===== config.mk =====
export PLATFORM = ihp-sg13g2
export DESIGN_NAME = instruction_fetch
export DESIGN_NICKNAME = d
export VERILOG_FILES = /design/src/rtl/instruction_fetch.sv
export SDC_FILE = /design/constraint.sdc
export NUM_CORES = 1
export LEC_CHECK = 0
export BUFFER_PORTS_ARGS = -buffer_cell sg13g2_buf_2
export CAP_MARGIN = 20
export CORE_ASPECT_RATIO = 1.5
export CORE_MARGIN = 20
export CORE_UTILIZATION = 33
export DETAILED_ROUTE_END_ITERATION = 10
export PLACE_DENSITY_LB_ADDON = 0.15
export SYNTH_ARGS = -nofsm -noshare
export SYNTH_HDL_FRONTEND = slang
export SYNTH_SLANG_ARGS = --single-unit

===== constraint.sdc =====
create_clock -name clk -period 1.65 [get_ports clk]
set_input_delay 0.2475 -clock clk [delete_from_list [all_inputs] [get_ports clk]]
set_output_delay 0.2475 -clock clk [all_outputs]
set_load 0.05 [all_outputs]

===== src/rtl/instruction_fetch.sv =====
// Fetch stage: owns the PC, issues one instruction-memory read at a time
// and hands each fetched word with its PC to decode; redirects squash.
module instruction_fetch #(
    parameter int unsigned            PC_WIDTH = 64,
    parameter logic [PC_WIDTH-1:0]    RESET_PC = '0
) (
    input  logic                clk,
    input  logic                reset,
    output logic                imem_req,
    output logic [PC_WIDTH-1:0] imem_addr,
    input  logic                imem_ready,
    input  logic                imem_rvalid,
    input  logic [31:0]         imem_rdata,
    output logic                if_valid,
    output logic [31:0]         if_instruction,
    output logic [PC_WIDTH-1:0] if_pc,
    input  logic                id_ready,
    input  logic                branch_taken,
    input  logic [PC_WIDTH-1:0] branch_target
);

    typedef enum logic [1:0] {
        S_REQ  = 2'd0,
        S_WAIT = 2'd1,
        S_HOLD = 2'd2
    } state_e;

    localparam logic [PC_WIDTH-1:0] ALIGN_MASK =
        ~{{(PC_WIDTH-2){1'b0}}, 2'b11};
    localparam logic [PC_WIDTH-1:0] PC_STEP = PC_WIDTH'(4);

    state_e              state_q, state_d;
    logic [PC_WIDTH-1:0] pc_q, pc_d;
    logic [PC_WIDTH-1:0] req_pc_q, req_pc_d;
    logic                discard_q, discard_d;
    logic [31:0]         instr_q, instr_d;
    logic [PC_WIDTH-1:0] if_pc_q, if_pc_d;

    logic [PC_WIDTH-1:0] target;
    logic                accept;

    // Redirect target is word aligned; low two bits of the request are dropped.
    assign target = branch_target & ALIGN_MASK;
    assign accept = imem_req && imem_ready;

    // Outputs come straight from state registers (reset only gates the request).
    assign imem_req       = (state_q == S_REQ) && !reset;
    assign imem_addr      = pc_q;
    assign if_valid       = (state_q == S_HOLD);
    assign if_instruction = instr_q;
    assign if_pc          = if_pc_q;

    // Next-state logic: a redirect always overrides the sequential PC update.
    always_comb begin
        state_d   = state_q;
        pc_d      = pc_q;
        req_pc_d  = req_pc_q;
        discard_d = discard_q;
        instr_d   = instr_q;
        if_pc_d   = if_pc_q;
        unique case (state_q)
            S_REQ: begin
                if (accept) begin
                    req_pc_d = pc_q;
                    state_d  = S_WAIT;
                    if (branch_taken) begin
                        pc_d      = target;
                        discard_d = 1'b1;
                    end
                end else if (branch_taken) begin
                    pc_d = target;
                end
            end
            S_WAIT: begin
                if (imem_rvalid) begin
                    if (branch_taken) begin
                        pc_d      = target;
                        discard_d = 1'b0;
                        state_d   = S_REQ;
                    end else if (discard_q) begin
                        discard_d = 1'b0;
                        state_d   = S_REQ;
                    end else begin
                        instr_d = imem_rdata;
                        if_pc_d = req_pc_q;
                        pc_d    = req_pc_q + PC_STEP;
                        state_d = S_HOLD;
                    end
                end else if (branch_taken) begin
                    pc_d      = target;
                    discard_d = 1'b1;
                end
            end
            S_HOLD: begin
                if (branch_taken) begin
                    pc_d    = target;
                    state_d = S_REQ;
                end else if (id_ready) begin
                    state_d = S_REQ;
                end
            end
            default: begin
                state_d = S_REQ;
            end
        endcase
    end

    // State register with synchronous reset; abandons any in-flight response.
    always_ff @(posedge clk) begin
        if (reset) begin
            state_q   <= S_REQ;
            pc_q      <= RESET_PC;
            req_pc_q  <= '0;
            discard_q <= 1'b0;
            instr_q   <= 32'h0;
            if_pc_q   <= '0;
        end else begin
            state_q   <= state_d;
            pc_q      <= pc_d;
            req_pc_q  <= req_pc_d;
            discard_q <= discard_d;
            instr_q   <= instr_d;
            if_pc_q   <= if_pc_d;
        end
    end

endmodule


==> flow_summary.ini, run 1 <==
[sta]
min_period_over_period_pct = 100
fmax_mhz = 605
rsz0062_at_grt = true
skew_ns = 0.0117
relSlewSlack_pct = 83.6
hold_viol_final = 0
drv_fanout = 0
setup_viol = 1
fin_ws_ns = -0.00264
slew_viol_final = 0
fin_tns_setup_ns = -0.00264
fin_crit_ns = 1.65
tightest_slew_ns = 0.411

[worst_hold_path]
hold_class = input port to flip-flop
worstHoldStart = imem_rdata[13]

[logic_synthesis]
synth_area_leaders = dfrbpq_1, nand2_1, a21oi_1, o21ai_1, buf_1
synth_top_area_share_pct = 52.3
ys_seq_elements = 227
yosys.area.top_type = dfrbpq_1
synth_area_um2 = 21300
synth_cell_types = 34
synthCells = 1341
yosysMostFrequentCell = nand2_1
ys_top_cells_by_count = nand2_1, dfrbpq_1, a21oi_1
yosysWarnings = 1
syn_avg_cell_area_um2 = 15.8
synth-seq-area-share_pct = 52.3
ys.flop_type = dfrbpq_1

[setup_path]
path_class = flip-flop to flip-flop
worstReg2RegStart = req_pc_q[21]$_SDFFE_PP0P_
rr_endpoint = imem_addr[62]$_SDFFE_PP0P_
end_kind = flip-flop
start_kind = flip-flop
crit_path_start = req_pc_q[21]$_SDFFE_PP0P_
reg2reg_depth = 8
critPathRequiredTime_ns = 1.78
cp-endpoint = imem_addr[62]$_SDFFE_PP0P_
reg2reg_slack_ns = -0.003
arrival_ns = 1.78
crit_fanout = 7

[clock_tree]
h-tree-depth = 3
insertion_delay_ns = 0.27
cts_buffers = 38
clkTransAtPathRegs_ns = 0.03
clockBufferDepth = 3
clkSinkCount = 227
cts_tree = done
cts-root-buf = buf_16

[place]
io_buffers = 261
placedCellCount = 1915
dp_hpwl_um = 46000
place_congestion = 0.549
placed_cell_area_um2 = 26000

[floorplanning]
dieHeight_um = 351
row_count = 81
ios = 264
initial_core_util_pct = 33.6
fp.dieW_um = 247
die_area_um2 = 86700
tap_cells = 0
coreArea_um2 = 63300

[run_status]
violations = setup timing
status = finished with violations

[route]
routed-wl-metal3_um = 26600
drt-initial-drc-count = 462
wire_per_inst_um = 28.7
drt-metal2-wl_um = 29200
viasPerCell = 5.53
first_pass_iters = 4
routed-wl-metal4_um = 798
route.detailed.drc = 0
routed_wl_um = 56700
vias = 10900
drtAntennaViolNets = 0

[layout]
nNetsFinal = 2072
stdcell_area_um2 = 28300
instances_no_fill = 1972
syn_to_final_growth_pct = 32.9
antenna_cells = 0
drive_gt1_share_pct = 20.1

[run]
cap_violations = 0

[global_route]
grt_max_degree = 9
grt.total_usage_pct = 8.52
antenna_found_initial = 0
grt_pass1_wl_um = 83600
overflow = 0
grt_pass1_vias = 11300

[pwr]
power.total_mw = 14.3
total_leakage_power_nw = 2320
irDropWorstVdd_mv = 12.0
pwr_density_cell_nw_per_um2 = 508
-- registers in the layout, summed over array words and instances, names as in the netlist --
| signal | count |
|---|---|
| discard_q | 1 |
| if_instruction | 32 |
| if_pc | 64 |
| imem_addr | 64 |
| req_pc_q | 64 |
| state_q | 2 |
-- placed cells by master (no fill, tap or decap), types with 19 or more instances in the layout --
cell type    n
a22oi_1     31
nand2_1    308
o21ai_1    102
nor2_1      36
dfrbpq_1   227
nor3_1      50
buf_2      291
a21o_1      30
buf_8       19
buf_16      42
xnor2_1     22
tiehi      227
inv_1       45
nand4_1     20
buf_1      182
a21oi_1    169
nand3_1     19
xor2_1      19
-- layout make-up --
| cell class | instances | area [um^2] |
|---|---|---|
| tie | 227 | 1650 |
| sequential | 227 | 11100 |
| timing repair buffer | 502 | 4550 |
| multi-input combinational | 929 | 8780 |
| fill | 3975 | 35100 |
| inverter | 45 | 245 |
| clock buffer | 42 | 1910 |
-- per-stage QoR --
step	hold slack (ns)	utilization [%]	worst slack, ns
2_1_floorplan	0.272	-	0.178
3_3_place_gp	0.284	41.0	-0.0165
3_5_place_dp	0.286	41.0	-0.0409
4_1_cts	0.0955	44.0	0.000384
5_1_grt	0.0857	44.6	-0.0769
6_report	0.150	44.6	-0.00264
-- worst max-delay path: stages (launching register included) --
cell and delay [ns]:
dfrbpq_1 0.22, nand4_1 0.18, or4_2 0.36, buf_1 0.11, nor3_2 0.10, buf_2 0.11
nand3_1 0.16, xor2_1 0.15, a221oi_1 0.13
-- report_power, final --
part           switching (mW)  internal (mW)
Sequential              0.108           7.69
Combinational           0.701          0.332
Clock                    1.80           3.70
-- cell families after synthesis --
| kind of cell | after synthesis | share of synthesized area, % |
|---|---|---|
| AND/OR/NAND/NOR | 530 | 20.9 |
| flip-flops | 227 | 52.3 |
| XOR/XNOR | 41 | 2.80 |
| AO/OA/AOI/OAI | 354 | 16.3 |
| multiplexers | 4 | 0.341 |
| other | 1 | 0.0341 |
| buffers and inverters | 184 | 7.27 |
-- worst min-delay path by stage --
stage                                           end  cells after the start
floorplan                  req_pc_q[0]$_SDFFE_PP0P_                      2
global placement          req_pc_q[24]$_SDFFE_PP0P_                      2
detailed placement         req_pc_q[0]$_SDFFE_PP0P_                      2
CTS                 if_instruction[21]$_SDFFE_PP0P_                      3
global route         if_instruction[2]$_SDFFE_PP0P_                      3
finish              if_instruction[13]$_SDFFE_PP0P_                      3
-- routing by layer --
layer	global-route usage [%]	up-vias	share of wire (%)
Metal5	0	-	0
Metal2	20.4	5009	52
Metal3	14.2	109	47
Metal1	-	5796	-
Metal4	0.126	0	1.4
-- repair_timing --
action	4_1_cts	5_1_grt
pin swaps	4	61
setup buffers	1	14
resized for setup	1	38
endpoints found under the setup margin	5	38
hold buffers	0	0
Note: power is estimated with default switching activity, not from simulation.
==> run 2, diff against run 1 <==
SKIP_CTS_REPAIR_TIMING = 1   (was default)
==> flow_summary.ini, run 2 (synthesis gave the netlist of run 1 again) <==
[clock_tree]
cts_buffers = 38
clkTransAtPathRegs_ns = 0.02
cts-root-buf = buf_16
h-tree-depth = 3
cts_tree = done
insertion_delay_ns = 0.27
clockBufferDepth = 3
clkSinkCount = 227

[floorplanning]
row_count = 81
ios = 264
die_area_um2 = 86700
initial_core_util_pct = 33.6
tap_cells = 0
dieHeight_um = 351
fp.dieW_um = 247
coreArea_um2 = 63300

[global_route]
antenna_found_initial = 0
grt.total_usage_pct = 8.51
grt_pass1_wl_um = 83500
grt_max_degree = 9
overflow = 0
grt_pass1_vias = 11300

[layout]
drive_gt1_share_pct = 19.8
regArea_um2 = 11100
nNetsFinal = 2065
syn_to_final_growth_pct = 32.4
multi_input_area_um2 = 8770
stdcell_area_um2 = 28100
antenna_cells = 0
final_cell_mix = nand2_1, buf_2, dfrbpq_1, tiehi, buf_1
mostFrequentLayoutCell = nand2_1
fillers = 3983

[setup_path]
end_kind = flip-flop
crit_fanout = 7
start_kind = flip-flop
path_class = flip-flop to flip-flop
arrival_ns = 1.73
critPathRequiredTime_ns = 1.80

[place]
place_congestion = 0.549
io_buffers = 261
dp_hpwl_um = 46000
placed_cell_area_um2 = 26000
dp_slack_ns = -0.0409

[sta]
hold_viol_final = 0
fin_crit_ns = 1.58
min_period_over_period_pct = 95.8
setup_viol = 0
relSlewSlack_pct = 83.6
skew_ns = 0.0109
rsz0062_at_grt = true
fin_ws_ns = 0.0688
drv_fanout = 0
tightest_slew_ns = 0.412
slew_viol_final = 0
fmax_mhz = 632

[run]
cap_violations = 0

[route]
first_pass_iters = 5
vias = 10900
routed_wl_um = 56600
drt-initial-drc-count = 467
route.detailed.drc = 0
wire_per_inst_um = 28.8
drtAntennaViolNets = 0
viasPerCell = 5.52

[run_status]
status = complete, no violations

[pwr]
pwr_density_cell_nw_per_um2 = 510
total_leakage_power_nw = 2320
irDropWorstVdd_mv = 12.0

[worst_hold_path]
hold_class = input port to flip-flop
-- run 2: cell types whose count changed in the layout (fill, tap and decap cells not counted), moves of 2 or more --
cell / change
a21oi_1: +4
nor4_2: +2
buf_8: -3
nand2_2: -2
nand2_1: +2
nor4_1: -2
buf_1: -5
a21oi_2: -4
-- run 2: critical path: stages (launching register included) --
cell,delay (ns)
dfrbpq_1,0.18
and4_1,0.19
nand4_1,0.22
buf_4,0.17
nor4_2,0.16
buf_8,0.13
nand4_1,0.15
mux2_1,0.16
or2_1,0.10
-- run 2: per-layer routing --
metal / share of wire (%) / wire length (um) / global-route usage, %
Metal3: 47 / 26600 / 14.2
Metal5: 0 / 0 / 0
Metal2: 52 / 29200 / 20.4
Metal4: 1.5 / 843 / 0.126
-- run 2: worst paths after layout --
path | start | end | slack [ns] | cells after the start
setup / recovery | req_pc_q[5]$_SDFFE_PP0P_ | imem_addr[58]$_SDFFE_PP0P_ | 0.07 | 8
hold / removal | imem_rdata[13] | if_instruction[13]$_SDFFE_PP0P_ | 0.15 | 3
setup reg to reg | req_pc_q[5]$_SDFFE_PP0P_ | imem_addr[58]$_SDFFE_PP0P_ | 0.07 | 8
hold reg to reg | req_pc_q[1]$_SDFFE_PP0P_ | req_pc_q[1]$_SDFFE_PP0P_ | 0.29 | 2
-- run 2: power breakdown --
part           switching, mW  total, mW  internal (mW)
Sequential             0.108       7.80           7.69
Clock                   1.80       5.51           3.70
Combinational          0.701       1.03          0.331
-- run 2: layout make-up --
cell class                      instances  area share [%]
Sequential cell                       227            39.5
Multi-Input combinational cell        929            31.2
Timing Repair Buffer                  495            15.8
Clock buffer                           42            6.77
Tie cell                              227            5.85
Inverter                               45           0.870
-- run 2: metrics by stage --
stage	power, mW	std cells	TNS (ns)	utilization [%]	hold WS, ns
5_1_grt	14.7	1965	-0.178	44.4	0.0857
4_1_cts	14.4	1957	-0.0886	44.0	0.0955
2_1_floorplan	8.46	1567	0	-	0.272
3_5_place_dp	8.89	1915	-0.0604	41.0	0.286
3_3_place_gp	8.88	1915	-0.0241	41.0	0.284
6_report	14.3	1965	0	44.4	0.151
==> run 3, diff against run 2 <==
==> constraint.sdc (replaced) <==
create_clock -name clk -period 1.65 [get_ports clk]
set_input_delay 0 -clock clk [delete_from_list [all_inputs] [get_ports clk]]
set_output_delay 0 -clock clk [all_outputs]
set_load 0.05 [all_outputs]
==> flow_summary.ini, run 3 (synthesis gave the netlist of run 1 again) <==
[run_status]
status = complete, no violations

[global_route]
grt.total_usage_pct = 8.48
gr-max-usage-layer = Metal2
grt_max_degree = 9
use_metal4_pct = 0.0201
overflow = 0
grt_pass1_vias = 11200
metal3_usage_pct = 14.2
gr-usage-metal2_pct = 20.4
antenna_found_initial = 0
grt_pass1_wl_um = 83300

[clock_tree]
h-tree-depth = 3
clkTransAtPathRegs_ns = 0.03
clkSinkCount = 227
cts_tree = done
clockBufferDepth = 3
cts-root-buf = buf_16
cts_buffers = 38
insertion_delay_ns = 0.26

[layout]
nNetsFinal = 2136
drive_gt1_share_pct = 17.6
antenna_cells = 0
stdcell_area_um2 = 29100
syn_to_final_growth_pct = 37.1
final_util_pct = 46.0
final_cell_mix = nand2_1, buf_2, tiehi, dfrbpq_1, buf_1
mostFrequentLayoutCell = nand2_1

[floorplanning]
row_count = 81
dieHeight_um = 351
die_area_um2 = 86700
ios = 264
fp.dieW_um = 247
initial_core_util_pct = 33.6
tap_cells = 0
coreArea_um2 = 63300

[sta]
rsz0062_at_grt = false
slew_viol_final = 0
whs_ns = 0.0179
relSlewSlack_pct = 85.6
fin_ws_ns = 0.0979
fmax_mhz = 644
min_period_over_period_pct = 94.1
fin_crit_ns = 1.55
skew_ns = 0.00664
hold_viol_final = 0
drv_fanout = 0
tightest_slew_ns = 0.362
setup_viol = 0
fin_tns_setup_ns = 0

[place]
placed_cell_area_um2 = 25800
place_congestion = 0.550
dp_hpwl_um = 45900
dp_slack_ns = 0.0702
io_buffers = 261

[run]
cap_violations = 0

[pwr]
total_leakage_power_nw = 2280
irDropWorstVdd_mv = 6.44
pwr_density_cell_nw_per_um2 = 496

[route]
routed_wl_um = 57200
route.detailed.drc = 0
drtAntennaViolNets = 0
wire_per_inst_um = 28.1
vias = 11000
drt-initial-drc-count = 451
first_pass_iters = 4
viasPerCell = 5.38

[setup_path]
start_kind = flip-flop
arrival_ns = 1.67
path_class = flip-flop to flip-flop
end_kind = flip-flop
crit_fanout = 5
critPathRequiredTime_ns = 1.77

[worst_hold_path]
hold_class = input port to flip-flop
[run 3: cell count changes in the layout (fill, tap and decap cells not counted), sizes merged]
cell | previous run | this run
buf | 537 | 526
dlygate4sd3 | 0 | 82
[run 3: layout make-up]
cell class | instances | area, um^2
fill | 3915 | 34200
sequential | 227 | 11100
multi-input combinational | 929 | 8600
timing repair buffer | 566 | 5610
clock buffer | 42 | 1910
tie | 227 | 1650
inverter | 45 | 245
[run 3: final timing paths]
path / from / to / slack (ns) / depth (start not counted)
max: req_pc_q[47]$_SDFFE_PP0P_ / imem_addr[62]$_SDFFE_PP0P_ / 0.1 / 6
min: branch_target[57] / imem_addr[57]$_SDFFE_PP0P_ / 0.02 / 4
max reg2reg: req_pc_q[47]$_SDFFE_PP0P_ / imem_addr[62]$_SDFFE_PP0P_ / 0.1 / 6
min reg2reg: req_pc_q[1]$_SDFFE_PP0P_ / req_pc_q[1]$_SDFFE_PP0P_ / 0.29 / 2
[run 3: routing by layer]
| metal | wire length (um) | share of wire, % |
|---|---|---|
| Metal2 | 29600 | 52 |
| Metal3 | 26700 | 47 |
| Metal4 | 948 | 1.7 |
| Metal5 | 0 | 0 |
[run 3: report_power, final]
group	total (mW)	switching [mW]	internal, mW
clock	5.51	1.81	3.70
sequential	7.80	0.108	7.69
combinational	1.15	0.718	0.431
total	14.5	2.64	11.8
[run 3: critical path: stages, from the launching register on]
cell and delay [ns]:
dfrbpq_1 0.22, and4_1 0.20, nand3_1 0.19, nor4_1 0.30
nand3_1 0.21, xor2_1 0.14, a221oi_1 0.14
[run 3: through the flow]
step	cells	power, mW
2_1_floorplan	1567	8.46
3_3_place_gp	1909	8.88
3_5_place_dp	1909	8.89
4_1_cts	1951	14.4
5_1_grt	2036	14.9
6_report	2036	14.5
